`config.mk`:
```
export PLATFORM = ihp-sg13g2
export DESIGN_NAME = uart_tx_engine
export DESIGN_NICKNAME = d
export VERILOG_FILES = /design/src/rtl/uart_tx_engine.sv
export SDC_FILE = /design/constraint.sdc
export NUM_CORES = 1
export LEC_CHECK = 0
export BUFFER_PORTS_ARGS = -buffer_cell sg13g2_buf_2
export CAP_MARGIN = 10
export CORE_MARGIN = 20
export CORE_UTILIZATION = 40
export DETAILED_ROUTE_END_ITERATION = 10
export PLACE_DENSITY_LB_ADDON = 0.12
export REMOVE_ABC_BUFFERS = 1
export SLEW_MARGIN = 20
export SYNTH_ARGS = -nofsm -noshare
export SYNTH_HDL_FRONTEND = slang
export SYNTH_SLANG_ARGS = --single-unit
```
`constraint.sdc`:
```
create_clock -name clk -period 1.3 [get_ports clk]
set_input_delay 0.065 -clock clk [delete_from_list [all_inputs] [get_ports clk]]
set_output_delay 0.065 -clock clk [all_outputs]
set_load 0.05 [all_outputs]
```
`src/rtl/uart_tx_engine.sv`:
```
// UART transmit engine: serialises one start bit, 5-8 data bits (LSB first),
// optional even/odd parity and 1 or 2 stop bits. state_dbg encodes IDLE=0,
// START=1, DATA=2, PARITY=3, STOP=4.
module uart_tx_engine #(
  parameter int unsigned BAUD_DIV = 434
) (
  input  logic        clk,
  input  logic        reset,
  input  logic        start_tx_i,
  input  logic [31:0] tx_data_i,
  input  logic [1:0]  data_bit_num_i,
  input  logic        stop_bit_num_i,
  input  logic        parity_en_i,
  input  logic        parity_type_i,
  output logic        tx_o,
  output logic        tx_done_o,
  output logic [2:0]  state_dbg
);

  // Handshake: start_tx_i is a request level sampled only while IDLE; the
  // engine leaves IDLE on the accepting edge and drops tx_done_o with it, so
  // a one-cycle level suffices and a held level cannot be taken twice in one
  // frame. tx_done_o returns high on the edge that re-enters IDLE.

  localparam int unsigned CW = (BAUD_DIV > 2) ? $clog2(BAUD_DIV) : 1;
  localparam logic [CW-1:0] CNT_MAX = CW'(BAUD_DIV - 1);

  typedef enum logic [2:0] {
    IDLE   = 3'd0,
    START  = 3'd1,
    DATA   = 3'd2,
    PARITY = 3'd3,
    STOP   = 3'd4
  } state_t;

  state_t          state_q, state_d;
  logic [CW-1:0]   cnt_q, cnt_d;
  logic [2:0]      idx_q, idx_d;
  logic [7:0]      data_q;
  logic [1:0]      nbits_q;
  logic            par_en_q;
  logic            par_type_q;
  logic            stop2_q;
  logic            tx_q, tx_d;
  logic            done_q, done_d;
  logic            latch_cfg;
  logic            bit_end;
  logic [2:0]      last_data_idx;
  logic [7:0]      data_mask;
  logic            parity_bit;
  logic            unused_data_hi;

  assign unused_data_hi = ^tx_data_i[31:8];

  assign bit_end       = (cnt_q == CNT_MAX);
  // Data width N = 5 + nbits, so the last index N-1 is 4 + nbits.
  assign last_data_idx = {1'b1, nbits_q};

  always_comb begin
    data_mask = 8'hFF;
    case (nbits_q)
      2'b00:   data_mask = 8'h1F;
      2'b01:   data_mask = 8'h3F;
      2'b10:   data_mask = 8'h7F;
      default: data_mask = 8'hFF;
    endcase
  end

  // Bits above N-1 are masked off so they never reach the parity.
  assign parity_bit = (^(data_q & data_mask)) ^ par_type_q;

  always_comb begin
    state_d   = state_q;
    cnt_d     = bit_end ? '0 : cnt_q + 1'b1;
    idx_d     = idx_q;
    latch_cfg = 1'b0;
    case (state_q)
      IDLE: begin
        cnt_d = '0;
        idx_d = '0;
        if (start_tx_i) begin
          latch_cfg = 1'b1;
          state_d   = START;
        end
      end
      START: begin
        if (bit_end) begin
          state_d = DATA;
          idx_d   = '0;
        end
      end
      DATA: begin
        if (bit_end) begin
          if (idx_q == last_data_idx) begin
            idx_d   = '0;
            state_d = par_en_q ? PARITY : STOP;
          end else begin
            idx_d = idx_q + 3'd1;
          end
        end
      end
      PARITY: begin
        if (bit_end) begin
          idx_d   = '0;
          state_d = STOP;
        end
      end
      STOP: begin
        if (bit_end) begin
          if (idx_q == {2'b00, stop2_q}) begin
            idx_d   = '0;
            state_d = IDLE;
          end else begin
            idx_d = idx_q + 3'd1;
          end
        end
      end
      default: begin
        state_d = IDLE;
        cnt_d   = '0;
        idx_d   = '0;
      end
    endcase
  end

  // Line and done are registered from the next state, so they move only on
  // bit boundaries and line up with the state they describe.
  always_comb begin
    tx_d = 1'b1;
    case (state_d)
      IDLE:    tx_d = 1'b1;
      START:   tx_d = 1'b0;
      DATA:    tx_d = data_q[idx_d];
      PARITY:  tx_d = parity_bit;
      STOP:    tx_d = 1'b1;
      default: tx_d = 1'b1;
    endcase
    done_d = (state_d == IDLE);
  end

  always_ff @(posedge clk or posedge reset) begin
    if (reset) begin
      state_q <= IDLE;
      cnt_q   <= '0;
      idx_q   <= '0;
      tx_q    <= 1'b1;
      done_q  <= 1'b1;
    end else begin
      state_q <= state_d;
      cnt_q   <= cnt_d;
      idx_q   <= idx_d;
      tx_q    <= tx_d;
      done_q  <= done_d;
    end
  end

  always_ff @(posedge clk or posedge reset) begin
    if (reset) begin
      data_q     <= '0;
      nbits_q    <= '0;
      par_en_q   <= 1'b0;
      par_type_q <= 1'b0;
      stop2_q    <= 1'b0;
    end else if (latch_cfg) begin
      data_q     <= tx_data_i[7:0];
      nbits_q    <= data_bit_num_i;
      par_en_q   <= parity_en_i;
      par_type_q <= parity_type_i;
      stop2_q    <= stop_bit_num_i;
    end
  end

  assign tx_o      = tx_q;
  assign tx_done_o = done_q;
  assign state_dbg = state_q;

endmodule

```
# After elaboration in Yosys (flattened, before gate mapping)
# Cells that the tools add are included.
# W data, S select, Z words.
# word_totals
reg_bits	30
wordCells	56
# classes
n_addsub	2
order_cmp	1
n_eq_ne	12
muxes	23
bitwise	2
reduce_logical	6
# op_table
operator	count
$mux W3	13
$pmux W8 S3	1
$mux W9	2
$pmux W3 S5	1
$eq A3 B2 Y1 const B	4
$add A9 B1 Y9 const B	1
$eq A9 B9 Y1 const B	1
$pmux W3 S3	1
$and A8 B8 Y8	1
$reduce_xor A8 Y1	1
$eq A3 B1 Y1 const B	2
$logic_not A3 Y1	2
$lt A3 B4 Y1 const B	1
$reduce_or A4 Y1	1
$add A3 B1 Y3 const B	1
$bmux W1 S3	1
$eq A3 B1 Y1	1
$eq A3 B3 Y1	1
$eq A3 B3 Y1 const B	1
$mux W1	3
$pmux W1 S3	1
$eq A2 B1 Y1 const B	1
$eq A2 B2 Y1 const B	1
$logic_not A2 Y1	1
2 further kinds	2

# Longest topological paths before layout
# Gate-level depths: netlist of run 1.
# logic_depth
depth_word	7
depth_mapped	8
ltp_nobuf	7

# Worst setup path before layout of run 1
# No wires, ideal clock.
# synth_path
path_kind	register to register
start	reg state_q[1] (netlist: state_dbg[1])
end	reg tx_q (netlist: tx_o)
setup_time_ps	119
arrival_ps	1363
t_required_ps	1181
setup_slack_ps	-182
stages_incl_launch_ff	8
path_buffers	0
synth_period_minus_slack_ps	1482
cell_sequence	dfrbpq_1 > nor2_1 > xnor2_1 > nor4_1 > or2_2 > or4_1 > mux4_1 > a21o_1
# synth_between
elab_chain_len	6
# synth_rtl
item	line	source
start: declaration	36	state_t state_q, state_d;
start signal: assignment	149	state_q <= state_d;
$eq A3 B2 Y1 / $eq A3 B1 Y1 (equally long branches)	77	case (state_q)
$reduce_or A2 Y1 (no source line)	n/a	
$pmux W3 S3	77	
$bmux W1 S3	133	DATA: tx_d = data_q[idx_d];
$mux W1 (not written as such)	133	
$pmux W1 S3 (*)	130	case (state_d)
end signal: assignment	152	tx_q <= tx_d;
end: declaration	44	logic tx_q, tx_d;
# Every way passes the cells marked *; elsewhere a longest branch is shown, timed or not. The select of a mux whose other input is x is not followed.
# A chain may end at the register's enable or synchronous reset.

# Final worst setup path of run 1
# layout_path
start	reg cnt_q[3]
end	reg tx_q (netlist: tx_o)
# layout_between
elab_chain_len	6
# layout_rtl
item	line	source
start: declaration	37	logic [CW-1:0] cnt_q, cnt_d;
start signal: assignment	150	cnt_q <= cnt_d;
$eq A9 B9 Y1 (*)	55	assign bit_end = (cnt_q == CNT_MAX);
$mux W3, on equally long branches	n/a	
$pmux W3 S3	77	
$bmux W1 S3	133	
$mux W1 (not written as such)	133	
$pmux W1 S3 (*)	130	
# Marks and branches as above.

==> results by group, run 1 <==
Run status
  • Run status: complete, but fails checks
  • Failing checks: negative setup slack

Drt
  • Detailed Routing Iterations Pass 1: 4
  • Total vias in the final route: 1366
  • Final ANT Viol Nets: 0
  • Per-cell routed wire length: 21.20 um
  • Via density: 5.553
  • Post-route DRC: 0
  • Starting DRT DRC Count: 38
  • DRT Wirelength: 5214 um

CTS
  • Htree depth: 3
  • CTS Buf Count: 9
  • Max Root-Sink Buffers: 2
  • Later-pin clock latency in the skew report: 0.22 ns
  • Clk pin slew, worst setup/hold paths: 0.04 ns
  • CTS root buf: buf_4
  • CTS Sinks: 30
  • CTS tree: done

Die
  • Die Width: 126.2 um
  • Tapcells: 0
  • Initial Utilization: 41.57%
  • FP Rows: 22
  • Die area: 15920 sq um
  • Io pins: 45
  • Vert. Die Dim: 126.2 um
  • Core area: 7145 sq um

Timing
  • RSZ-0062 raised after global routing: yes
  • Layout Skew: 0.006184 ns
  • Fmax: 720.7 MHz
  • Max-Slew Margin vs Limit: 89.99%
  • Hold Violations, Final: 0
  • Max-fanout violation count: 0
  • Hold_ws: 0.03692 ns
  • # setup viols final: 2
  • Worst Tran Pin Value: 0.2510 ns
  • Final Max Tran Viols: 0
  • Tmin final: 1.387 ns
  • Ratio of final minimum period to clock period: 106.7%
  • Final worst slack: -0.08745 ns

Worst hold path
  • HP Class: primary input to flop

Global route
  • GRT Total Usage: 4.947%
  • Largest net degree at the start of global routing: 9
  • Vias in the first global route: 1451
  • First-pass GRT wire length: 8553 um
  • Total gr overflow: 0
  • Initial antenna violation count: 0

Layout
  • Post-route insts no fill: 246
  • Share of cells above drive strength 1: 20.73%
  • Layout area overhead: 25.23%
  • N_diodes: 0
  • Final nets: 286

Power
  • Overall Power: 1727 uW
  • LEAKAGE: 0.2285 uW
  • PwrDens: 464.4 nW/um^2
  • Worst IR Drop VDD: 3.462 mV

Placed design
  • Dpl hpwl: 4075 um
  • Placer Congestion: 0.5023
  • Port-buffer cells: 20
  • DP Worst Slack: -0.1393 ns
  • Cell Count Post-Placement: 230

Run
  • Max-cap violations: 0

Setup path
  • Max FO, Critical Path: 4
  • Crit end category: flop
  • Worst setup SP type: flop
  • Kind of critical path: flop to flop
  • Worst EP arrival: 1.49 ns
  • Required time worst endpoint: 1.41 ns

Logic synthesis
  • Synthesized area per cell: 18.11 sq um
  • Synth warn: 1
  • Register area share after synthesis: 49.48%
  • Count of state elements after synthesis: 30
  • Syn Inst Count: 164
  • Synth unique cells: 30
  • Mapped Area: 2970 sq um
[through the flow]
| stage | cell area [sq um] | setup TNS (ns) | utilization [%] |
|---|---|---|---|
| floorplan | 2901 | -1.087 | - |
| global placement | 3455 | -0.1670 | 48.35 |
| detailed placement | 3455 | -0.1687 | 48.35 |
| CTS | 3709 | -0.1258 | 51.90 |
| global route | 3720 | -0.3052 | 52.06 |
| finish | 3720 | -0.1099 | 52.06 |
[cell type report]
type / instances / area (sq um)
timing repair buffer: 75 / 609.6
fill: 428 / 3426
clock inverter: 2 / 10.89
inverter: 13 / 70.76
multi-input combinational: 117 / 1424
clock buffer: 9 / 130.6
sequential: 30 / 1473
[per-layer routing]
layer,part of all wire [%],vias up,wire [um],global-route usage (%)
Metal1,-,748,-,-
Metal2,53,601,2776,12.32
Metal3,45,17,2331,7.970
Metal4,2.1,0,107,0.06010
Metal5,0,-,0,0
[power by group]
| group | internal (uW) | switching [uW] | total, uW |
|---|---|---|---|
| clock network | 257 | 220 | 477 |
| registers | 1220 | 0 | 1220 |
| logic | 13.1 | 15.4 | 28.5 |
| total | 1490 | 235 | 1730 |
[flip-flops by register name, summed over array words and instances, names as in the netlist]
signal and cells:
par_type_q 1, state_dbg 3, tx_done_o 1, tx_o 1, stop2_q 1, idx_q 3, nbits_q 2, cnt_q 9
data_q 8, par_en_q 1
[cells by family (layout without fill, tap and decap cells)]
| group | count (synthesis) | after routing | synth area share, % |
|---|---|---|---|
| mux | 16 | 16 | 10.45 |
| simple gates | 61 | 61 | 18.69 |
| compound gates | 19 | 19 | 6.409 |
| buf+inv | 17 | 99 | 4.704 |
| xor+xnor | 21 | 21 | 10.26 |
| flops | 30 | 30 | 49.48 |
[critical path, stage by stage (launching register included)]
cell      delay (ns)
dfrbpq_1        0.17
nand2b_1        0.10
buf_1           0.08
or4_1           0.27
nand2_2         0.07
o21ai_1         0.06
a22oi_1         0.15
mux4_1          0.27
a21o_1          0.11
[final timing paths]
path,slack [ns],to,cells past startpoint,from
min,0.04,nbits_q[0],2,data_bit_num_i[0]
min in group asynchronous,0.19,idx_q[1],2,reset
max in group asynchronous,0.81,stop2_q,3,reset
min reg2reg,0.33,par_type_q,1,par_type_q
max,-0.09,tx_o,8,cnt_q[3]
max reg2reg,-0.09,tx_o,8,cnt_q[3]
[what timing repair did]
action	4_1_cts	5_1_grt
hold buffers	0	0
endpoints found under the setup margin	2	6
setup buffers	8	0
resized for setup	8	5
pin swaps	11	6
[Yosys cell counts, drive strengths merged]
cell type | number | area [sq um]
nand4 | 2 | 21.77
xnor2 | 15 | 217.7
nand3 | 6 | 54.43
mux4 | 1 | 38.10
nor2 | 15 | 108.9
and2 | 3 | 27.22
or4 | 2 | 29.03
xor2 | 6 | 87.09
inv | 13 | 70.76
nor4 | 5 | 65.32
nand2b | 2 | 18.14
or3 | 2 | 27.22
nand2 | 13 | 97.98
or2 | 3 | 29.03
a21oi | 5 | 45.36
nand3b | 1 | 12.70
nor3 | 4 | 36.29
buf | 4 | 68.95
a22oi | 4 | 43.39
a21o | 3 | 38.10
dfrbpq | 30 | 1470
mux2 | 15 | 272.2
o21ai | 7 | 63.50
nor2b | 3 | 27.22
[cell usage in the layout (no fill, tap or decap), types with 2 or more instances in the layout]
master / count
or2_1: 2
nand3_1: 6
nor2_1: 13
xnor2_1: 15
nor3_1: 3
nand2b_1: 2
mux2_1: 15
a22oi_1: 4
and2_1: 3
a21oi_1: 4
or4_1: 2
nor2_2: 2
buf_2: 27
nand2_1: 12
a21o_1: 3
inv_1: 15
buf_1: 47
buf_4: 9
dfrbpq_1: 28
nand4_1: 2
o21ai_1: 7
nor4_2: 5
xor2_1: 6
nor2b_1: 3
dfrbpq_2: 2
Note: power is estimated with default switching activity, not from simulation.
==> inputs of run 2 (changes only) <==
- PLACE_DENSITY: unset -> 0.65
- PLACE_DENSITY_LB_ADDON: 0.12 -> unset
==> run 2 against run 1 <==
Effect of this change:
- the flow still finishes with violations (negative setup slack)
- critical path depth grew 1
- clock-buffer cell count stayed put
- clock skew shrank 0.00082 ns
- final cell count decreased by 0.81%
- sequential share of layout area grew 0.15 points
- combinational power is essentially flat
- final area is 0.63% lower
- via count grew 0.22%
- wire length increased by 3.6%
- total power is 0.47% lower
- die area stayed put
- critical path type unchanged
- largest power group unchanged
==> results by group, run 2 (synthesis gave the netlist of run 1 again) <==
Layout
  • Max reg flops: 9 (unchanged)
  • N_diodes: 0 (unchanged)
  • Final nets: 284 (-0.70%)
  • Footprint of the multi-input gates: 1399 sq um (-1.8%)
  • Largest Register: cnt_q
  • Commonest non-fill, non-tap cells in the layout: buf_1, dfrbpq_1, buf_2
  • Layout area overhead: 24.43%
  • Number of fill cells in the layout: 414 (-3.3%)
  • Biggest regs: cnt_q (9), data_q (8)
  • Share of cells above drive strength 1: 20.08% (-0.65 points)
  • Most common cell after layout, fill and taps aside: buf_1
  • FF+latch area: 1470 sq um (-0.25%)
  • Post-route insts no fill: 244 (-0.81%)

Timing
  • Max-Slew Margin vs Limit: 90.86% (+0.87 points)
  • # setup viols final: 2 (unchanged)
  • Ratio of final minimum period to clock period: 111.8% (+5.1 points)
  • Layout Skew: 0.005369 ns (-0.0008156 ns)
  • Worst Tran Pin Value: 0.2291 ns (-0.02190 ns)
  • Hold Violations, Final: 0 (unchanged)
  • Fmax: 688.0 MHz (-4.5%)
  • Final Max Tran Viols: 0 (unchanged)
  • Tmin final: 1.453 ns (+0.06600 ns)
  • Max-fanout violation count: 0 (unchanged)
  • Final worst slack: -0.1535 ns (-0.06600 ns)
  • RSZ-0062 raised after global routing: yes

Run
  • Max-cap violations: 0 (unchanged)

Global route
  • GRT Metal4 Usage: 0% (-0.060 points)
  • GR Util Metal3: 7.185% (-0.79 points)
  • Metal2 Use GR: 12.86% (+0.54 points)
  • First-pass GRT wire length: 8625 um (+0.84%)
  • Most Used Layer, Global Route: Metal2
  • Total gr overflow: 0 (unchanged)
  • GRT Total Usage: 4.825% (-0.12 points)
  • Largest net degree at the start of global routing: 9 (unchanged)
  • Initial antenna violation count: 0 (unchanged)
  • Vias in the first global route: 1446 (-0.34%)

Setup path
  • Crit-path max cell delay: 0.27 ns (about the same)
  • Kind of critical path: flop to flop
  • Max FO, Critical Path: 3 (-1)
  • Critical-path top delay cell: or4_1
  • Worst EP arrival: 1.55 ns (+0.06 ns)
  • CP cell instances: nand2b_1, buf_1, or4_1, nand3_1, o21ai_1, buf_2, mux2_1, mux4_1, a21o_1
  • Worst setup SP type: flop
  • CP bufs+invs: 2 (+1)
  • Required time worst endpoint: 1.40 ns (about the same)
  • CP top delay family: simple AND/OR/NAND/NOR gates
  • Crit end category: flop

Power
  • PwrDens: 465.1 nW/um^2 (+0.16%)
  • Overall Power: 1719 uW (-0.47%)
  • LEAKAGE: 0.2331 uW (+2.0%)
  • Worst IR Drop VDD: 3.891 mV (+12%)

Run status
  • Failing checks: negative setup slack
  • Run status: complete, but fails checks

Drt
  • Final ANT Viol Nets: 0 (unchanged)
  • DRT Wirelength: 5402 um (+3.6%)
  • Total vias in the final route: 1369 (+0.22%)
  • Detailed Routing Iterations Pass 1: 4 (unchanged)
  • Per-cell routed wire length: 22.14 um (+4.5%)
  • Starting DRT DRC Count: 52 (+37%)
  • Via density: 5.611 (+1.0%)
  • Post-route DRC: 0 (unchanged)

CTS
  • CTS root buf: buf_4
  • CTS tree: done
  • Later-pin clock latency in the skew report: 0.21 ns (about the same)
  • CTS Buf Count: 9 (unchanged)
  • Clk pin slew, worst setup/hold paths: 0.04 ns (about the same)
  • CTS Hold Bufs: 0 (unchanged)
  • CTS Sinks: 30 (unchanged)
  • Htree depth: 3 (unchanged)
  • Max Root-Sink Buffers: 2 (unchanged)

Placed design
  • Cell Count Post-Placement: 230 (unchanged)
  • Port-buffer cells: 20 (unchanged)
  • Dpl hpwl: 4196 um (+3.0%)
  • Placer Congestion: 0.5087 (+1.3%)

Die
  • Io pins: 45 (unchanged)
  • Initial Utilization: 41.57% (unchanged)
  • Tapcells: 0 (unchanged)
  • Core area: 7145 sq um (unchanged)
  • FP Rows: 22 (unchanged)
  • Die area: 15920 sq um (unchanged)
  • Die Width: 126.2 um (unchanged)
  • Vert. Die Dim: 126.2 um (unchanged)

Worst hold path
  • HP Class: primary input to flop
## run 2: through the flow
stage          hold WS [ns]  utilization, %  TNS (ns)  instance area [sq um]  worst slack (ns)
6_report            0.04540           51.73   -0.1656                   3696           -0.1535
5_1_grt             0.02786           51.73   -0.3041                   3696           -0.2262
4_1_cts             0.03485           50.74   -0.1250                   3625           -0.1250
3_5_place_dp         0.2577           48.65   -0.2032                   3476           -0.1698
3_3_place_gp         0.2578           48.65   -0.1079                   3476          -0.09870
2_1_floorplan        0.1963               -    -1.087                   2901           -0.1821
## run 2: routing by layer
layer	up-vias	share of wire (%)	routed length [um]
Metal4	0	1.1	60
Metal2	600	60	3254
Metal5	-	0	0
Metal1	747	-	-
Metal3	22	39	2086
## run 2: path summary, 6_finish.rpt
| check | from | endpoint | slack, ns | depth (start not counted) |
|---|---|---|---|---|
| max | cnt_q[3] | tx_o | -0.15 | 9 |
| min | tx_data_i[1] | data_q[1] | 0.05 | 2 |
| max reg2reg | cnt_q[3] | tx_o | -0.15 | 9 |
| min reg2reg | par_type_q | par_type_q | 0.33 | 1 |
| max in group asynchronous | reset | cnt_q[8] | 0.82 | 3 |
| min in group asynchronous | reset | idx_q[0] | 0.18 | 2 |
## run 2: timing repair
item	in CTS	in global routing
pin swaps	6	4
setup endpoints to repair	2	3
setup buffers	0	3
gates resized for setup	2	7
## run 2: final cells by class
type / count / area share [%]
Multi-Input combinational cell: 117 / 37.85
Sequential cell: 30 / 39.76
Timing Repair Buffer: 73 / 16.64
Clock buffer: 9 / 3.535
Clock inverter: 2 / 0.2946
Inverter: 13 / 1.915
## run 2: where the power goes
part	internal (uW)	switching [uW]	total [uW]
sequential	1220	0	1220
combinational	13.1	15.6	28.8
clock	257	212	469
total	1490	227	1720
==> inputs of run 3 (changes only) <==
==> constraint.sdc (replaced) <==
create_clock -name clk -period 1.3 [get_ports clk]
set_input_delay 0.13 -clock clk [delete_from_list [all_inputs] [get_ports clk]]
set_output_delay 0.13 -clock clk [all_outputs]
set_load 0.05 [all_outputs]
==> run 3 against run 2 <==
Effect of this change:
- the flow still finishes with violations (negative setup slack)
- sequential share of layout area up 0.35 points
- combinational power hardly changed
- global-route usage increased by 0.21 points
- wire length shrank 1.6%
- non-clock buffer count is the same
- final cell count is the same
==> results by group, run 3 (synthesis gave the netlist of run 1 again) <==
Global route
  • Vias in the first global route: 1472 (+1.8%)
  • First-pass GRT wire length: 8755 um (+1.5%)
  • GRT Total Usage: 5.037% (+0.21 points)
  • Total gr overflow: 0 (unchanged)
  • Initial antenna violation count: 0 (unchanged)
  • Largest net degree at the start of global routing: 9 (unchanged)

Timing
  • Fmax: 710.7 MHz (+3.3%)
  • Hold Violations, Final: 0 (unchanged)
  • Worst Tran Pin Value: 0.2287 ns (-0.0003977 ns)
  • Tmin final: 1.407 ns (-0.04646 ns)
  • Final Max Tran Viols: 0 (unchanged)
  • Final worst slack: -0.1070 ns (+0.04646 ns)
  • Ratio of final minimum period to clock period: 108.2% (-3.6 points)
  • TNS Setup: -0.1070 ns (+0.05863 ns)
  • Max-fanout violation count: 0 (unchanged)
  • Max-Slew Margin vs Limit: 90.88% (about the same)
  • # setup viols final: 1 (-1)
  • Layout Skew: 0.002839 ns (-0.002530 ns)
  • RSZ-0062 raised after global routing: yes

Setup path
  • CP top delay family: simple AND/OR/NAND/NOR gates
  • Crit-path max cell delay: 0.24 ns (-0.03 ns)
  • Reg2reg path depth: 8 (-1)
  • Worst EP arrival: 1.51 ns (-0.04 ns)
  • Reg2reg end: tx_o
  • Max FO, Critical Path: 8 (+5)
  • Reg-to-reg slack, setup: -0.11 ns (+0.05 ns)
  • CP cell instances: nand2b_1, buf_1, or4_1, buf_4, nor3_1, a22oi_1, mux4_1, a21o_1
  • Required time worst endpoint: 1.40 ns (about the same)
  • CP bufs+invs: 2 (unchanged)
  • Kind of critical path: flop to flop
  • Crit end category: flop
  • Worst R2R Start: cnt_q[3]
  • Worst setup SP type: flop
  • Critical-path top delay cell: or4_1

Drt
  • DRT Wirelength: 5318 um (-1.6%)
  • Starting DRT DRC Count: 44 (-15%)
  • Via density: 5.750 (+2.5%)
  • DR WL Metal4: 211 um (+250%)
  • Detailed Routing Iterations Pass 1: 4 (unchanged)
  • Post-route DRC: 0 (unchanged)
  • Metal3 Wirelength: 2164 um (+3.7%)
  • Per-cell routed wire length: 21.80 um (-1.6%)
  • WL Metal2: 2938 um (-9.7%)
  • Total vias in the final route: 1403 (+2.5%)
  • Final ANT Viol Nets: 0 (unchanged)

Die
  • FP Rows: 22 (unchanged)
  • Die Width: 126.2 um (unchanged)
  • Io pins: 45 (unchanged)
  • Die area: 15920 sq um (unchanged)
  • Tapcells: 0 (unchanged)
  • Vert. Die Dim: 126.2 um (unchanged)
  • Initial Utilization: 41.57% (unchanged)
  • Core area: 7145 sq um (unchanged)

Placed design
  • Placer Congestion: 0.5090 (about the same)
  • Dpl hpwl: 4168 um (-0.67%)
  • Cell Count Post-Placement: 230 (unchanged)
  • DP Worst Slack: -0.1571 ns (+0.01269 ns)
  • Port-buffer cells: 20 (unchanged)

Run
  • Max-cap violations: 0 (unchanged)

Layout
  • Final nets: 284 (unchanged)
  • Commonest non-fill, non-tap cells in the layout: buf_1, dfrbpq_1, buf_2
  • N_diodes: 0 (unchanged)
  • Biggest regs: cnt_q (9), data_q (8)
  • Post-route insts no fill: 244 (unchanged)
  • Most common cell after layout, fill and taps aside: buf_1
  • Layout area overhead: 23.34%
  • Max reg flops: 9 (unchanged)
  • Largest Register: cnt_q
  • Share of cells above drive strength 1: 19.26% (-0.82 points)

Run status
  • Run status: complete, but fails checks
  • Failing checks: negative setup slack

CTS
  • Max Root-Sink Buffers: 2 (unchanged)
  • Later-pin clock latency in the skew report: 0.22 ns (about the same)
  • CTS Buf Count: 9 (unchanged)
  • Htree depth: 3 (unchanged)
  • CTS root buf: buf_4
  • CTS tree: done
  • CTS Sinks: 30 (unchanged)
  • Clk pin slew, worst setup/hold paths: 0.04 ns (about the same)

Worst hold path
  • Hold Startpoint: tx_data_i[1]
  • HP Class: primary input to flop
  • Hold endpoint: data_q[1]
  • Hold path cells: 2 (unchanged)

Power
  • PwrDens: 470.2 nW/um^2 (+1.1%)
  • LEAKAGE: 0.2357 uW (+1.1%)
  • Worst IR Drop VDD: 4.150 mV (+6.6%)
  • Overall Power: 1723 uW (+0.21%)
[run 3: worst max path at each step]
| stage | cells past startpoint | startpoint | endpoint |
|---|---|---|---|
| 2_1_floorplan | 7 | state_dbg[1] | tx_o |
| 3_3_place_gp | 9 | cnt_q[1] | tx_o |
| 3_5_place_dp | 8 | cnt_q[1] | tx_o |
| 4_1_cts | 9 | cnt_q[3] | tx_o |
| 5_1_grt | 8 | cnt_q[2] | tx_o |
| 6_report | 8 | cnt_q[3] | tx_o |
[run 3: through the flow]
| step | hold WS [ns] | instance area (sq um) | util, % |
|---|---|---|---|
| 2_1_floorplan | 0.2613 | 2901 | - |
| 3_3_place_gp | 0.3193 | 3476 | 48.65 |
| 3_5_place_dp | 0.3230 | 3476 | 48.65 |
| 4_1_cts | 0.09263 | 3647 | 51.04 |
| 5_1_grt | 0.08124 | 3663 | 51.27 |
| 6_report | 0.1038 | 3663 | 51.27 |
[run 3: final cells by class]
cell class	count	area, sq um
fillers	415	3482
flip-flops and latches	30	1470
multi-input cells	117	1368
repair buffers	73	613.3
clock buffers	9	130.6
inverters	13	70.76
clock inverters	2	10.89
[run 3: timing repair]
item,CTS,global route
pin swaps,5,1
setup endpoints to repair,2,4
hold buffers,0,0
setup buffers,2,1
resized for setup,2,3
[run 3: report_power, final]
group          total [uW]  switching [uW]  internal [uW]
sequential           1220               0           1220
combinational        28.8            15.6           13.1
clock                 473             215            257
total                1720             231           1490
[run 3: routing by layer]
metal | global-route usage, % | part of all wire, %
Metal3 | 7.544 | 41
Metal4 | 0.06010 | 4.0
Metal5 | 0 | 0.075
Metal2 | 13.31 | 55
